File: config.mk
export PLATFORM = asap7
export DESIGN_NAME = i2c_arbiter_flat
export DESIGN_NICKNAME = d
export VERILOG_FILES = /design/src/rtl/i2c_arb_pkg.sv /design/src/rtl/i2c_arbiter_if.sv /design/src/rtl/i2c_rr_pick.sv /design/src/rtl/i2c_arbiter.sv /design/src/flat_wrapper.sv
export SDC_FILE = /design/constraint.sdc
export NUM_CORES = 1
export LEC_CHECK = 0
export BUFFER_PORTS_ARGS = -buffer_cell BUFx4_ASAP7_75t_R
export CELL_PAD_IN_SITES_DETAIL_PLACEMENT = 1
export CELL_PAD_IN_SITES_GLOBAL_PLACEMENT = 2
export CORE_AREA = 1.5 1.5 11.2 11.4
export CORNER = BC
export CTS_BUF_LIST = BUFx4_ASAP7_75t_R BUFx8_ASAP7_75t_R
export DETAILED_ROUTE_END_ITERATION = 10
export DIE_AREA = 0 0 12.7 12.9
export PLACE_DENSITY_LB_ADDON = 0.1
export RECOVER_POWER = 25
export SKIP_CTS_REPAIR_TIMING = 1
export SLEW_MARGIN = 30
export SYNTH_ARGS = -nofsm -noshare
export SYNTH_HDL_FRONTEND = slang
export SYNTH_SLANG_ARGS = --single-unit
File: constraint.sdc
# times in ps, capacitances in fF
create_clock -name clock_100khz -period 180 [get_ports clock_100khz]
set_input_delay 18 -clock clock_100khz [delete_from_list [all_inputs] [get_ports clock_100khz]]
set_output_delay 18 -clock clock_100khz [all_outputs]
set_load 2 [all_outputs]
File: src/rtl/i2c_arb_pkg.sv
// Shared types and constants for the round-robin I2C controller arbiter.
// The optional per-attempt timeout is enabled by defining I2C_ARB_TIMEOUT_EN.
package i2c_arb_pkg;

  localparam int unsigned I2C_XFER_W  = 24;
  localparam int unsigned ADDR_MSB    = 23;
  localparam int unsigned ADDR_LSB    = 16;
  localparam int unsigned REG_MSB     = 15;
  localparam int unsigned REG_LSB     = 8;
  localparam int unsigned PAYLOAD_MSB = 7;
  localparam int unsigned PAYLOAD_LSB = 0;
  localparam int unsigned RETRY_W     = 3;
  localparam int unsigned TMO_CNT_W   = 8;

  typedef enum logic [2:0] {
    ST_IDLE  = 3'd0,
    ST_START = 3'd1,
    ST_WAIT  = 3'd2,
    ST_GAP   = 3'd3,
    ST_RESP  = 3'd4
  } arb_state_e;

  // One controller transaction: {slave address, register, payload}
  typedef struct packed {
    logic [ADDR_MSB-ADDR_LSB:0]       addr;
    logic [REG_MSB-REG_LSB:0]         reg_addr;
    logic [PAYLOAD_MSB-PAYLOAD_LSB:0] payload;
  } i2c_xfer_t;

endpackage

File: src/rtl/i2c_arbiter_if.sv
// Requester-side and controller-side signals of the I2C arbiter.
// master = arbiter side, slave = requesters plus controller.
interface i2c_arbiter_if #(
  parameter int unsigned NUM_REQ = 2
);
  import i2c_arb_pkg::*;

  logic [NUM_REQ-1:0]            req;
  logic [I2C_XFER_W*NUM_REQ-1:0] req_data;
  logic [NUM_REQ-1:0]            grant;
  logic [NUM_REQ-1:0]            done;
  logic                          nack;
  logic                          timeout;
  logic                          ctl_start;
  i2c_xfer_t                     ctl_data;
  logic                          ctl_done;
  logic                          ctl_ack_n;

  modport master (
    input  req, req_data, ctl_done, ctl_ack_n,
    output grant, done, nack, timeout, ctl_start, ctl_data
  );

  modport slave (
    output req, req_data, ctl_done, ctl_ack_n,
    input  grant, done, nack, timeout, ctl_start, ctl_data
  );

endinterface

File: src/rtl/i2c_rr_pick.sv
// Combinational round-robin picker: first active request strictly after
// the last served index, wrapping at NUM_REQ-1 back to 0.
module i2c_rr_pick #(
  parameter  int unsigned NUM_REQ = 2,
  localparam int unsigned IDX_W   = $clog2(NUM_REQ)
) (
  input  logic [NUM_REQ-1:0] req,
  input  logic [IDX_W-1:0]   last,
  output logic [NUM_REQ-1:0] win_c,
  output logic [IDX_W-1:0]   win_idx_c,
  output logic               valid_c
);

  localparam logic [IDX_W:0] NUM_REQ_W = (IDX_W+1)'(NUM_REQ);

  logic [IDX_W:0] slot;

  always_comb begin
    win_c     = '0;
    win_idx_c = '0;
    valid_c   = 1'b0;
    slot      = '0;
    for (int unsigned off = 1; off <= NUM_REQ; off++) begin
      slot = {1'b0, last} + (IDX_W+1)'(off);
      if (slot >= NUM_REQ_W) slot = slot - NUM_REQ_W;
      if (!valid_c && req[slot[IDX_W-1:0]]) begin
        valid_c   = 1'b1;
        win_idx_c = slot[IDX_W-1:0];
      end
    end
    win_c[win_idx_c] = valid_c;
  end

endmodule

File: src/rtl/i2c_arbiter.sv
// Round-robin arbiter sharing one I2C controller between NUM_REQ requesters,
// with NACK retry. Define I2C_ARB_TIMEOUT_EN for the per-attempt timeout.
module i2c_arbiter
  import i2c_arb_pkg::*;
#(
  parameter int unsigned NUM_REQ        = 2,
  parameter int unsigned MAX_RETRY      = 3,
  parameter int unsigned TIMEOUT_CYCLES = 255
) (
  input  logic          clock_100khz,
  input  logic          reset,
  i2c_arbiter_if.master bus
);

  localparam int unsigned        IDX_W     = $clog2(NUM_REQ);
  localparam logic [RETRY_W-1:0] RETRY_MAX = RETRY_W'(MAX_RETRY);

  arb_state_e           state_q, state_d;
  logic [NUM_REQ-1:0]   grant_q, grant_d;
  logic [NUM_REQ-1:0]   done_q, done_d;
  logic                 nack_q, nack_d;
  logic                 ctl_start_q, ctl_start_d;
  i2c_xfer_t            ctl_data_q, ctl_data_d;
  logic [RETRY_W-1:0]   retry_q, retry_d;
  logic [IDX_W-1:0]     last_q, last_d;
  logic [IDX_W-1:0]     owner_q, owner_d;
  logic                 expire_c;

  logic [NUM_REQ-1:0]   pick_win_c;
  logic [IDX_W-1:0]     pick_idx_c;
  logic                 pick_valid_c;
  i2c_xfer_t            req_xfer [NUM_REQ];

  for (genvar g = 0; g < NUM_REQ; g++) begin : g_unpack
    assign req_xfer[g] = bus.req_data[g*I2C_XFER_W +: I2C_XFER_W];
  end

  i2c_rr_pick #(.NUM_REQ(NUM_REQ)) u_pick (
    .req       (bus.req),
    .last      (last_q),
    .win_c     (pick_win_c),
    .win_idx_c (pick_idx_c),
    .valid_c   (pick_valid_c)
  );

`ifdef I2C_ARB_TIMEOUT_EN
  logic [TMO_CNT_W-1:0] cnt_q, cnt_d;
  logic                 timeout_q, timeout_d;

  assign expire_c  = (cnt_q == TMO_CNT_W'(TIMEOUT_CYCLES - 1));
  assign timeout_d = (state_q == ST_WAIT) && !bus.ctl_done && expire_c;

  // Attempt counter: zero in IDLE/GAP so every START begins at 0.
  always_comb begin
    cnt_d = cnt_q;
    if (state_q == ST_IDLE || state_q == ST_GAP)       cnt_d = '0;
    else if (state_q == ST_START || state_q == ST_WAIT) cnt_d = cnt_q + TMO_CNT_W'(1);
  end

  always_ff @(posedge clock_100khz) begin
    if (reset) begin
      cnt_q     <= '0;
      timeout_q <= 1'b0;
    end else begin
      cnt_q     <= cnt_d;
      timeout_q <= timeout_d;
    end
  end

  assign bus.timeout = timeout_q;
`else
  assign expire_c    = 1'b0;
  assign bus.timeout = 1'b0;
`endif

  // Next-state and registered-output decode.
  always_comb begin
    state_d     = state_q;
    grant_d     = grant_q;
    owner_d     = owner_q;
    last_d      = last_q;
    retry_d     = retry_q;
    ctl_data_d  = ctl_data_q;
    done_d      = '0;
    nack_d      = 1'b0;
    ctl_start_d = 1'b0;

    case (state_q)
      ST_IDLE: begin
        if (pick_valid_c) begin
          grant_d    = pick_win_c;
          owner_d    = pick_idx_c;
          ctl_data_d = req_xfer[pick_idx_c];
          retry_d    = '0;
          state_d    = ST_START;
        end
      end
      ST_START: begin
        ctl_start_d = 1'b1;
        state_d     = ST_WAIT;
      end
      ST_WAIT: begin
        ctl_start_d = 1'b1;
        if (bus.ctl_done) begin
          ctl_start_d = 1'b0;
          if (!bus.ctl_ack_n) begin
            state_d = ST_RESP;
            done_d  = grant_q;
          end else if (retry_q < RETRY_MAX) begin
            retry_d = retry_q + RETRY_W'(1);
            state_d = ST_GAP;
          end else begin
            state_d = ST_RESP;
            done_d  = grant_q;
            nack_d  = 1'b1;
          end
        end else if (expire_c) begin
          ctl_start_d = 1'b0;
          state_d     = ST_RESP;
          done_d      = grant_q;
          nack_d      = 1'b1;
        end
      end
      // GAP shows ctl_start low once; the following START cycle re-raises it.
      ST_GAP: begin
        ctl_start_d = 1'b1;
        state_d     = ST_START;
      end
      ST_RESP: begin
        grant_d = '0;
        last_d  = owner_q;
        state_d = ST_IDLE;
      end
      default: state_d = ST_IDLE;
    endcase
  end

  // Pointer resets to NUM_REQ-1 so requester 0 is searched first.
  always_ff @(posedge clock_100khz) begin
    if (reset) begin
      state_q     <= ST_IDLE;
      grant_q     <= '0;
      done_q      <= '0;
      nack_q      <= 1'b0;
      ctl_start_q <= 1'b0;
      ctl_data_q  <= '0;
      retry_q     <= '0;
      last_q      <= IDX_W'(NUM_REQ - 1);
      owner_q     <= '0;
    end else begin
      state_q     <= state_d;
      grant_q     <= grant_d;
      done_q      <= done_d;
      nack_q      <= nack_d;
      ctl_start_q <= ctl_start_d;
      ctl_data_q  <= ctl_data_d;
      retry_q     <= retry_d;
      last_q      <= last_d;
      owner_q     <= owner_d;
    end
  end

  assign bus.grant     = grant_q;
  assign bus.done      = done_q;
  assign bus.nack      = nack_q;
  assign bus.ctl_start = ctl_start_q;
  assign bus.ctl_data  = ctl_data_q;

endmodule

File: src/flat_wrapper.sv
// flat-port wrapper written by rule: the top's interface ports become plain ports
module i2c_arbiter_flat import i2c_arb_pkg::*;
#(
  parameter int unsigned NUM_REQ        = 2,
  parameter int unsigned MAX_RETRY      = 3,
  parameter int unsigned TIMEOUT_CYCLES = 255
)
  (clock_100khz, reset, bus_req, bus_req_data, bus_ctl_done, bus_ctl_ack_n, bus_grant, bus_done, bus_nack, bus_timeout, bus_ctl_start, bus_ctl_data);
  i2c_arbiter_if #(.NUM_REQ(NUM_REQ)) bus_i ();
  input  logic clock_100khz;
  input  logic reset;
  input wire logic [$bits(bus_i.req)-1:0] bus_req;
  input wire logic [$bits(bus_i.req_data)-1:0] bus_req_data;
  input wire logic [$bits(bus_i.ctl_done)-1:0] bus_ctl_done;
  input wire logic [$bits(bus_i.ctl_ack_n)-1:0] bus_ctl_ack_n;
  output wire logic [$bits(bus_i.grant)-1:0] bus_grant;
  output wire logic [$bits(bus_i.done)-1:0] bus_done;
  output wire logic [$bits(bus_i.nack)-1:0] bus_nack;
  output wire logic [$bits(bus_i.timeout)-1:0] bus_timeout;
  output wire logic [$bits(bus_i.ctl_start)-1:0] bus_ctl_start;
  output wire logic [$bits(bus_i.ctl_data)-1:0] bus_ctl_data;
  assign bus_i.req = bus_req;
  assign bus_i.req_data = bus_req_data;
  assign bus_i.ctl_done = bus_ctl_done;
  assign bus_i.ctl_ack_n = bus_ctl_ack_n;
  assign bus_grant = bus_i.grant;
  assign bus_done = bus_i.done;
  assign bus_nack = bus_i.nack;
  assign bus_timeout = bus_i.timeout;
  assign bus_ctl_start = bus_i.ctl_start;
  assign bus_ctl_data = bus_i.ctl_data;
  i2c_arbiter #(.NUM_REQ(NUM_REQ), .MAX_RETRY(MAX_RETRY), .TIMEOUT_CYCLES(TIMEOUT_CYCLES)) u_core (.clock_100khz(clock_100khz), .reset(reset), .bus(bus_i));
endmodule
After elaboration in Yosys (flattened, before gate mapping)
Index checks and enable logic that the tools add are counted.
{"block": "totals", "inputBits": 54, "word_cells": 82, "ff_bits": 38}
{"block": "op_classes", "n_eq_ne": 8, "n_addsub": 5, "muxes": 32, "n_bitwise": 5, "n_reduce_logical": 13, "n_lt_le_gt_ge": 8}
{"cell": "$mux 24", "n": 3}
{"cell": "$mux 3", "n": 8}
{"cell": "$mux 1", "n": 13}
{"cell": "$pmux 3 s4", "n": 1}
{"cell": "$eq 3x2->1 const B", "n": 2}
{"cell": "$ge 2x2->1 const B", "n": 3}
{"cell": "$lt 1x2->1 const B", "n": 3}
{"cell": "$mux 2", "n": 3}
{"cell": "$pmux 3 s2", "n": 1}
{"cell": "$reduce_and 2->1", "n": 3}
{"cell": "$reduce_and 5->1", "n": 1}
{"cell": "$ne 2x1->1 const B", "n": 2}
{"cell": "$ne 2x2->1 const B", "n": 2}
{"cell": "$pmux 2 s2", "n": 1}
{"cell": "$reduce_bool 2->1", "n": 2}
{"cell": "$reduce_or 4->1", "n": 1}
{"cell": "$add 3x1->3 const B", "n": 1}
{"cell": "$eq 3x1->1 const B", "n": 1}
{"cell": "$eq 3x3->1 const B", "n": 1}
{"cell": "$logic_not 3->1", "n": 1}
{"cell": "$lt 3x2->1 const B", "n": 1}
{"cell": "$not 1->1", "n": 3}
{"cell": "$reduce_or 3->1", "n": 1}
{"cell": "$add 1x1->2 const B", "n": 1}
{"cell": "other kinds (10)", "n": 12}

Depth between registers and ports, before layout
Gate-level depths: netlist of run 1.
{"block": "logic_depth", "depth_word": 16, "ltp_mapped": 6, "depth_no_buf": 4}

Hierarchy
Synthesis of run 1 repeated with hierarchy kept, for this count alone.
{"block": "hier_totals", "hier_cells": 238, "area_unflattened_um2": 29.291}
{"mod": "i2c_arbiter", "cells_per_inst": 233, "seq_area_each_um2": 11.081, "instances": 1, "area_per_inst_um2": 28.825}
{"mod": "i2c_rr_pick", "cells_per_inst": 5, "seq_area_each_um2": 0.000, "instances": 1, "area_per_inst_um2": 0.467}

Worst setup path before layout of run 1
OpenSTA, ideal clock, no wires.
{"block": "synth_path", "path_kind": "flip-flop to flip-flop", "from": "reg u_core.last_q", "to": "reg u_core.ctl_data_q, in the netlist u_core.bus.ctl_data[0]", "path_stages_with_launch": 6, "path_slack_ps": 8.5, "n_path_buf": 2, "arrival_time_ps": 156.2, "setup_time_ps": 15.3, "required_time_ps": 164.7, "cell_sequence": "DFFHQNx1 > BUFx6f > OA21x2 > AND5x1 > BUFx3 > AO221x2"}
{"block": "synth_via", "elab_chain_len": 13, "elab_cells_between_ends": 23, "classes_between": "add/sub (4); order compare (2); mux (13); bitwise (1); reduce/logical (3)"}
{"item": "start, declared", "line_no": "i2c_arbiter.sv:25", "source": "logic [IDX_W-1:0] last_q, last_d;"}
{"item": "start signal, assigned", "line_no": "i2c_arbiter.sv:148", "source": "last_q <= IDX_W'(NUM_REQ - 1);"}
{"item": "start signal, assigned", "line_no": "i2c_arbiter.sv:158", "source": "last_q <= last_d;"}
{"item": "$add 1x1->2", "line_no": "i2c_rr_pick.sv:24", "source": "slot = {1'b0, last} + (IDX_W+1)'(off);"}
{"item": "$ge 2x2->1 or $sub 1x1->1 (tied branches)", "line_no": "i2c_rr_pick.sv:25", "source": "if (slot >= NUM_REQ_W) slot = slot - NUM_REQ_W;"}
{"item": "$mux 1", "line_no": "i2c_rr_pick.sv:25"}
{"item": "$mux 1 (implied by the code) (2 in series)", "line_no": "i2c_rr_pick.sv:26", "source": "if (!valid_c && req[slot[IDX_W-1:0]]) begin"}
{"item": "$mux 1", "line_no": "i2c_rr_pick.sv:26"}
{"item": "$logic_not 1->1", "line_no": "i2c_rr_pick.sv:26"}
{"item": "$logic_and 1x1->1", "line_no": "i2c_rr_pick.sv:26"}
{"item": "$mux 1", "line_no": "i2c_rr_pick.sv:26"}
{"item": "$not 1->2 (implied by the code)", "line_no": "i2c_arbiter.sv:93", "source": "ctl_data_d = req_xfer[pick_idx_c];"}
{"item": "$mux 24 (implied by the code) (3 in series)", "line_no": "i2c_arbiter.sv:93"}
{"item": "end signal, assigned", "line_no": "i2c_arbiter.sv:156", "source": "ctl_data_q <= ctl_data_d;"}
{"item": "end, declared", "line_no": "i2c_arbiter.sv:23", "source": "i2c_xfer_t ctl_data_q, ctl_data_d;"}
Several ways; a longest one is shown, not always the timed one. The select of a mux whose other input is x is not followed.
A chain may end at the register's enable or synchronous reset.

Worst setup path in the final report of run 1
{"block": "layout_path", "from": "reg u_core.state_q[2]", "to": "reg u_core.ctl_data_q, in the netlist u_core.bus.ctl_data[4]"}
{"block": "layout_via", "elab_chain_len": 2}
{"item": "start, declared", "line_no": "i2c_arbiter.sv:18", "source": "arb_state_e state_q, state_d;"}
{"item": "start signal, assigned", "line_no": "i2c_arbiter.sv:151", "source": "state_q <= state_d;"}
{"item": "$logic_not 3->1", "line_no": "i2c_arbiter.sv:88", "source": "case (state_q)"}
{"item": "$reduce_and 2->1 (no source line)"}
Every way passes these cells.

==> impl_metrics.toml, run 1 <==
[clocking]
cts_made_buffers = 5
cts_tree = "built"
cts_sinks = 38
cts-root-buf = "BUFx4"
clkSlewWorstSetupHoldPaths_ps = 17
clk_path_buf_depth = 2
htreeDepth = 2
clkLatencyLatePin_ps = 41

[grt]
grt_first_pass_wirelength_mm = 1.18
grt_max_degree = 30
grt_use_total = 0.0560
grt_overflow_total = 0
grt_pass1_vias = 2355

[synthesis]
syn-num-nets = 276
syn_inst = 222
synth-seq-cells = 38
yosysWarnings = 1
synth.distinct_cells = 31
avgSynthCellArea_um2 = 0.128
netlist_area_um2 = 28.3
seq_area_frac_synth = 0.391

[final_layout]
final_layout_size_suffix_gt1_frac = 0.509
n_fill_cell = 620
fin_nets = 379
diodes = 0
fin_cells = 398
finalInstanceArea_um2 = 40.9
syn2layout_area_growth_pct = 44.1

[drt]
first_pass_iters = 3
via_count = 2418
routed-wl-m4_um = 59
m3_length_um = 326
routed_wl_um = 779
vias_per_cell = 6.08
drcViolationCount = 0
drtIter0Drc = 102
ant_nets = 0
routedWlPerCell_um = 1.96
wl_m2_um = 331

[pwr]
cellPowerDensity_nw_per_um2 = 28700
leakagePower_uw = 0.0245
power_uw = 1170
ir_drop_mv = 6.12

[sta]
slew-limit-headroom = 0.846
report.final.slew_viol_count = 0
min_period_over_period = 0.913
period_minus_slack_ps = 164
skew_ps = 2.04
tightest_slew_ps = 49.3
layout_setup_ws_ps = 15.6
fmax_mhz = 6080
setup_viol = 0
hold_viol = 0
rsz0062_at_grt = "no"
setup_tns_ps = 0

[critical_path]
crit_fanout = 20
worst-path-buf-inv = 2
slowest_delay_ps = 58
slowest_stage = "DFFHQNx1"
critPathTopFamily = "flip-flops"
endpoint_kind = "register"
path_cells = "INVx1 > OR3x1 > BUFx3 > AO221x2"
start_kind = "register"
critPathKind = "reg -> reg"
cp.required_ps = 220
cp.arrival_ps = 205

[placed_design]
placed_cell_area_um2 = 38.4
io_buffers = 83
dp_hpwl_um = 573
post-place-ws_ps = 13.5
place.gp.congestion = 0.495
placed_cells = 370

[floorplanning]
std_cell_rows = 36
dieWidth_um = 12.7
die_h_um = 12.9
dieArea_um2 = 164
core-area_um2 = 94.0
boundaryPins = 85
initial_utilization = 0.302

[job]
drv_cap = 0

[outcome]
status = "completed"

[worst_hold_path]
min_path_type = "in -> reg"
==> cell families (layout without fill, tap and decap cells) <==
kind of cell,Yosys count,after routing,synth area share
AND/OR/NAND/NOR,65,65,0.218
buffers and inverters,59,163,0.129
AO/OA/AOI/OAI,58,58,0.255
flip-flops,38,38,0.391
other,1,1,0.00154
XOR/XNOR,1,1,0.00566
==> Yosys cell counts (all sizes together) <==
cell type   n  share of area
INV        40          0.063
DFFHQN     38           0.39
NOR2       24          0.074
AND4       22          0.080
AO221      19           0.10
BUF        19          0.066
OA21       13          0.047
OA211       8          0.033
AO21        7          0.022
NAND2       5          0.015
OR3         5          0.015
AOI21       4          0.016
OR2         4          0.012
OAI21       3          0.012
AND5        2         0.0082
AND3        1         0.0031
AO22        1         0.0046
AO32        1         0.0041
AOI211      1         0.0062
NOR3        1         0.0057
OA22        1         0.0051
OR5         1         0.0041
TIELO       1         0.0015
XNOR2       1         0.0057
==> path summary, 6_finish.rpt <==
| check | start | end | slack [ps] | depth (start not counted) |
|---|---|---|---|---|
| max | u_core.state_q[2] | u_core.bus.ctl_data[4] | 16 | 4 |
| min | bus_ctl_done | u_core.bus.nack | 4 | 3 |
| max reg2reg | u_core.state_q[2] | u_core.bus.ctl_data[4] | 16 | 4 |
| min reg2reg | u_core.retry_q[2] | u_core.retry_q[2] | 39 | 1 |
==> sequential cells by signal, indices dropped and copies added (netlist names) <==
name / cells
u_core.bus.nack: 1
u_core.bus.ctl_start: 1
u_core.owner_q: 1
u_core.retry_q: 3
u_core.last_q: 1
u_core.bus.ctl_data: 24
u_core.bus.grant: 2
u_core.state_q: 3
u_core.bus.done: 2
==> routing by layer <==
| metal | vias up | track usage |
|---|---|---|
| M1 | 979 | - |
| M2 | 1267 | 0.129 |
| M3 | 119 | 0.0975 |
| M4 | 51 | 0.0211 |
| M5 | 2 | 0.0288 |
| M6 | 0 | 0 |
| M7 | - | 0 |
==> per-stage QoR <==
stage,hold slack [ps],util
6_report,3.93,0.435
5_1_grt,2.39,0.435
4_1_cts,-8.06,0.420
3_5_place_dp,37.8,0.409
3_3_place_gp,38.1,0.409
2_1_floorplan,18.1,-
==> power breakdown <==
group | switching (uW) | total (uW) | internal, uW
Clock | 108 | 249 | 141
Sequential | 39.0 | 453 | 414
Combinational | 207 | 470 | 263
==> worst reg2reg max path, stage delays in order (launching register included) <==
cell and delay, ps:
DFFHQNx1 58, INVx1 20, OR3x1 26, BUFx3 26
AO221x2 35
==> layout by cell type (no fill, tap or decap) <==
| master | Yosys | routed |
|---|---|---|
| AND3x1 | 1 | 1 |
| AND4x1 | 21 | 21 |
| AND4x2 | 1 | 1 |
| AND5x1 | 2 | 2 |
| AO21x1 | 7 | 7 |
| AO221x1 | 5 | 5 |
| AO221x2 | 14 | 14 |
| AO22x1 | 1 | 1 |
| AO32x1 | 1 | 1 |
| AOI211x1 | 1 | 1 |
| AOI21x1 | 4 | 4 |
| BUFx2 | 5 | 22 |
| BUFx3 | 8 | 5 |
| BUFx4 | 1 | 88 |
| BUFx6f | 4 | 5 |
| BUFx8 | 0 | 3 |
| DFFHQNx1 | 38 | 38 |
| INVx1 | 39 | 39 |
| INVx3 | 1 | 1 |
| NAND2x1 | 5 | 5 |
| NOR2x1 | 24 | 24 |
| NOR3x1 | 1 | 1 |
| OA211x2 | 8 | 8 |
| OA21x2 | 13 | 13 |
| OA22x2 | 1 | 1 |
| OAI21x1 | 3 | 3 |
| OR2x2 | 4 | 4 |
| OR3x1 | 5 | 5 |
| OR5x1 | 1 | 1 |
| TIELOx1 | 1 | 1 |
| XNOR2x2 | 1 | 1 |
==> cell type report <==
| class | count | area (um2) | share of cell area |
|---|---|---|---|
| multi-input cells | 124 | 13.6 | 0.332 |
| repair buffers | 115 | 11.2 | 0.275 |
| flip-flops and latches | 38 | 11.1 | 0.271 |
| well taps | 72 | 2.10 | 0.0514 |
| inverters | 40 | 1.78 | 0.0435 |
| clock buffers | 8 | 1.04 | 0.0253 |
| tie cells | 1 | 0.0437 | 0.00107 |
Power figures use the tool's default switching activity.
==> run 2: changes to the inputs <==
--- a/config.mk
+++ b/config.mk
@@ -8,11 +8,11 @@
 export BUFFER_PORTS_ARGS = -buffer_cell BUFx4_ASAP7_75t_R
 export CELL_PAD_IN_SITES_DETAIL_PLACEMENT = 1
 export CELL_PAD_IN_SITES_GLOBAL_PLACEMENT = 2
-export CORE_AREA = 1.5 1.5 11.2 11.4
+export CORE_AREA = 1.5 1.5 10.9 11.1
 export CORNER = BC
 export CTS_BUF_LIST = BUFx4_ASAP7_75t_R BUFx8_ASAP7_75t_R
 export DETAILED_ROUTE_END_ITERATION = 10
-export DIE_AREA = 0 0 12.7 12.9
+export DIE_AREA = 0 0 12.4 12.6
 export PLACE_DENSITY_LB_ADDON = 0.1
 export RECOVER_POWER = 25
 export SKIP_CTS_REPAIR_TIMING = 1
==> constraint.sdc (replaced) <==
# times in ps, capacitances in fF
create_clock -name clock_100khz -period 210 [get_ports clock_100khz]
set_input_delay 21 -clock clock_100khz [delete_from_list [all_inputs] [get_ports clock_100khz]]
set_output_delay 21 -clock clock_100khz [all_outputs]
set_load 2 [all_outputs]
==> run 2 against run 1 <==
  * Fmax fell by 5.3%
  * Clock power down 35%
  * Routed wire length down 1.8%
  * Clock skew about the same
  * Clock-buffer cell count decreased by 3
  * First-iteration DRC count decreased by 13%
  * Non-clock buffer count is 14 lower
  * Global-route usage rose by 0.24 points
  * Die area decreased by 4.6%
  * Largest power group is now sequential cells
==> impl_metrics.toml, run 2 (synthesis results as in run 1) <==
[sta]
skew_ps = 2.03
min_period_over_period = 0.827
setup_tns_ps = 0
slew-limit-headroom = 0.756
fmax_mhz = 5760
report.final.slew_viol_count = 0
period_minus_slack_ps = 174
rsz0062_at_grt = "no"
hold_viol = 0
setup_viol = 0
tightest_slew_ps = 78.1

[grt]
grt_pass1_vias = 2340
grt_first_pass_wirelength_mm = 1.17
grt_max_degree = 30
grt_use_total = 0.0584
grt_overflow_total = 0

[floorplanning]
dieWidth_um = 12.4
core-area_um2 = 88.3
std_cell_rows = 35
die_h_um = 12.6
initial_utilization = 0.321
boundaryPins = 85
dieArea_um2 = 156

[critical_path]
endpoint_kind = "register"
r2r-start = "u_core.state_q[2]"
r2r_end = "u_core.bus.ctl_data[11]"
start_kind = "register"
cp.arrival_ps = 208
cp-endpoint = "u_core.bus.ctl_data[11]"
r2r_cells = 3
critPathKind = "reg -> reg"
crit_fanout = 25
cp.required_ps = 245
startpoint = "u_core.state_q[2]"
rrSetupSlack_ps = 36

[final_layout]
regArea_um2 = 11.1
finalInstanceArea_um2 = 39.1
final_common_cell = "BUFx4"
fin_nets = 365
diodes = 0
final_layout_size_suffix_gt1_frac = 0.487
syn2layout_area_growth_pct = 38.0
fin_cells = 382
largest_register_ffs = 24
layout_common_cells = "BUFx4 (88), INVx1 (39), DFFHQNx1 (38)"
multi_input_area_um2 = 13.6
n_fill_cell = 601

[placed_design]
place.gp.congestion = 0.505
placed_cells = 365
dp_hpwl_um = 560
io_buffers = 83
placed_cell_area_um2 = 37.8

[clocking]
clkSlewWorstSetupHoldPaths_ps = 19
cts_tree = "built"
cts_made_buffers = 5
htreeDepth = 2
clk_path_buf_depth = 2
cts-root-buf = "BUFx4"
clkLatencyLatePin_ps = 42
cts_sinks = 38

[drt]
vias_per_cell = 6.18
routed_wl_um = 765
drcViolationCount = 0
via_count = 2362
drtIter0Drc = 89
routedWlPerCell_um = 2.00
first_pass_iters = 4
ant_nets = 0

[pwr]
netSwitchingPower_uw = 305
combPwrFrac = 0.411
power.internal_uw = 626
seqPwrFrac = 0.415
ir_drop_mv = 4.28
leakagePower_uw = 0.0230
p_clk_frac = 0.174
cellPowerDensity_nw_per_um2 = 23800
switching_share = 0.328

[worst_hold_path]
min_path_type = "in -> reg"

[outcome]
status = "completed"

[job]
drv_cap = 0
run 2: power by group through the flow:
stage / combinational, uW / sequential, uW / clock [uW]
after floorplan: 272 / 391 / 0
after global placement: 383 / 398 / 0
after detailed placement: 383 / 398 / 0
after CTS: 384 / 387 / 165
after global routing: 402 / 389 / 173
final: 383 / 387 / 162
run 2: critical path: stages, from the launching register on:
cell and delay, ps:
DFFHQNx1 54, AND4x2 59, AND4x1 29, AO221x2 17
run 2: worst min-delay path by stage:
stage	from	end	slack (ps)	cells past startpoint
floorplan	bus_ctl_done	u_core.bus.nack	21	1
global placement	u_core.retry_q[2]	u_core.retry_q[2]	38	1
detailed placement	u_core.retry_q[2]	u_core.retry_q[2]	39	1
CTS	bus_ctl_done	u_core.bus.nack	-6	2
global route	bus_req_data[34]	u_core.bus.ctl_data[10]	0.3	2
finish	bus_req_data[34]	u_core.bus.ctl_data[10]	2	2
run 2: per-stage QoR:
step | hold slack, ps | power [uW] | setup slack [ps] | util
after floorplan | 21.1 | 664 | 38.5 | -
after global placement | 37.9 | 781 | 31.8 | 0.428
after detailed placement | 38.5 | 781 | 31.4 | 0.428
after CTS | -5.72 | 937 | 38.5 | 0.436
after global routing | 0.262 | 964 | 33.0 | 0.443
final | 2.20 | 931 | 36.4 | 0.443
run 2: layout make-up:
type / instances / share of cell area
Clock buffer: 5 / 0.0130
Clock inverter: 3 / 0.00485
Inverter: 40 / 0.0455
Multi-Input combinational cell: 124 / 0.347
Sequential cell: 38 / 0.283
Tap cell: 70 / 0.0522
Tie cell: 1 / 0.00112
Timing Repair Buffer: 101 / 0.253
run 2: routing by layer:
metal,vias to the layer above,GRT usage,wire length [um]
M6,0,0,0
M7,-,0,0
M3,130,0.107,325
M1,951,-,-
M2,1227,0.127,315
M5,0,0.0293,63
M4,54,0.0243,61
==> run 3: changes to the inputs <==
--- a/config.mk
+++ b/config.mk
@@ -8,11 +8,11 @@
 export BUFFER_PORTS_ARGS = -buffer_cell BUFx4_ASAP7_75t_R
 export CELL_PAD_IN_SITES_DETAIL_PLACEMENT = 1
 export CELL_PAD_IN_SITES_GLOBAL_PLACEMENT = 2
-export CORE_AREA = 1.5 1.5 10.9 11.1
+export CORE_AREA = 1.5 1.5 11.2 11.4
 export CORNER = BC
 export CTS_BUF_LIST = BUFx4_ASAP7_75t_R BUFx8_ASAP7_75t_R
 export DETAILED_ROUTE_END_ITERATION = 10
-export DIE_AREA = 0 0 12.4 12.6
+export DIE_AREA = 0 0 12.7 12.9
 export PLACE_DENSITY_LB_ADDON = 0.1
 export RECOVER_POWER = 25
 export SKIP_CTS_REPAIR_TIMING = 1
==> constraint.sdc (replaced) <==
# times in ps, capacitances in fF
create_clock -name clock_100khz -period 170 [get_ports clock_100khz]
set_input_delay 17 -clock clock_100khz [delete_from_list [all_inputs] [get_ports clock_100khz]]
set_output_delay 17 -clock clock_100khz [all_outputs]
set_load 2 [all_outputs]
==> run 3 against run 2 <==
  * Non-clock buffer count rose by 18
  * Clock-buffer cell count rose by 2
  * Largest cell class unchanged
  * Global-route usage fell by 0.15 points
  * Routed wire length rose by 2.2%
  * Sequential power rose by 24%
  * Critical path depth rose by 1
  * Highest routed layer unchanged
  * Design area rose by 5.0%
  * Clock skew rose by 0.12 ps
  * Fmax rose by 7.9%
  * Critical endpoint is now u_core.retry_q[1]
  * Die area rose by 4.9%
==> impl_metrics.toml, run 3 (synthesis results as in run 1) <==
[floorplanning]
die_h_um = 12.9
dieWidth_um = 12.7
initial_utilization = 0.302
dieArea_um2 = 164
boundaryPins = 85
core-area_um2 = 94.0
std_cell_rows = 36

[sta]
tightest_slew_ps = 54.6
slew-limit-headroom = 0.829
rsz0062_at_grt = "no"
setup_viol = 0
skew_ps = 2.15
period_minus_slack_ps = 161
report.final.slew_viol_count = 0
fin_hold_ws_ps = 2.47
fmax_mhz = 6220
min_period_over_period = 0.946
hold_viol = 0
setup_tns_ps = 0

[placed_design]
placed_cell_area_um2 = 38.8
place.gp.congestion = 0.508
io_buffers = 83
dp_hpwl_um = 580

[critical_path]
start_kind = "register"
critPathKind = "reg -> reg"
cp.arrival_ps = 195
cp.required_ps = 204
endpoint_kind = "register"
crit_fanout = 8

[grt]
grt_use_total = 0.0568
grt_first_pass_wirelength_mm = 1.19
grt_overflow_total = 0
grt_max_degree = 30
grt_pass1_vias = 2381

[outcome]
status = "completed"

[worst_hold_path]
min_path_type = "in -> reg"

[drt]
first_pass_iters = 4
routed_wl_um = 782
routedWlPerCell_um = 1.95
drcViolationCount = 0
vias_per_cell = 6.13
ant_nets = 0
drtIter0Drc = 73
via_count = 2464

[final_layout]
final_common_cell = "BUFx4"
finalInstanceArea_um2 = 41.1
layout_common_cells = "BUFx4 (89), INVx1 (39), DFFHQNx1 (38)"
fin_nets = 383
diodes = 0
n_fill_cell = 627
syn2layout_area_growth_pct = 44.9
largest_register_ffs = 24
final_layout_size_suffix_gt1_frac = 0.518

[clocking]
cts_tree = "built"
clk_path_buf_depth = 2
cts-root-buf = "BUFx4"
htreeDepth = 2
clkLatencyLatePin_ps = 42
cts_made_buffers = 5
cts_sinks = 38
clkSlewWorstSetupHoldPaths_ps = 17

[pwr]
ir_drop_mv = 5.53
leakagePower_uw = 0.0246
cellPowerDensity_nw_per_um2 = 29500

[job]
drv_cap = 0
-- run 3: cell count changes in the layout (fill, tap and decap cells not counted), sizes merged --
cell | previous run | this run
INV | 43 | 41
BUF | 106 | 126
-- run 3: path summary, 6_finish.rpt --
kind	start	end	slack (ps)	depth (start not counted)
setup / recovery	u_core.state_q[2]	u_core.retry_q[1]	9	4
hold / removal	bus_ctl_done	u_core.bus.nack	2	3
setup reg to reg	u_core.state_q[2]	u_core.retry_q[1]	9	4
hold reg to reg	u_core.bus.grant[1]	u_core.bus.done[1]	40	1
-- run 3: area by class of cell --
type	count	area, um2	area share
Timing Repair Buffer	119	11.5	0.279
Tie cell	1	0.0437	0.00106
Multi-Input combinational cell	124	13.7	0.335
Sequential cell	38	11.1	0.270
Inverter	40	1.78	0.0433
Clock buffer	7	0.787	0.0192
Clock inverter	1	0.0583	0.00142
Tap cell	72	2.10	0.0511
-- run 3: per-stage QoR --
| stage | utilization | worst slack (ps) | instances | total power (uW) |
|---|---|---|---|---|
| final | 0.437 | 9.19 | 402 | 1210 |
| after global routing | 0.437 | 5.75 | 402 | 1260 |
| after CTS | 0.422 | 9.71 | 382 | 1220 |
| after detailed placement | 0.413 | 5.94 | 374 | 993 |
| after global placement | 0.413 | 6.55 | 374 | 994 |
| after floorplan | - | 4.20 | 222 | 821 |
-- run 3: critical path, stage by stage, from the launching register on --
cell and delay [ps]:
DFFHQNx1 55, NAND2x1 21, OR3x1 18, AND5x1 36, AO32x1 23
-- run 3: report_power, final --
group	internal [uW]	leakage, uW	switching, uW
Clock	113	0.000641	116
Sequential	439	0.00613	40.4
Combinational	282	0.0178	221
Total	834	0.0246	377
-- run 3: per-layer routing --
metal | part of all wire | wire length [um] | track usage
M2 | 0.41 | 318 | 0.123
M3 | 0.44 | 343 | 0.105
M4 | 0.088 | 69 | 0.0249
M5 | 0.065 | 51 | 0.0258
M6 | 0 | 0 | 0
M7 | 0 | 0 | 0
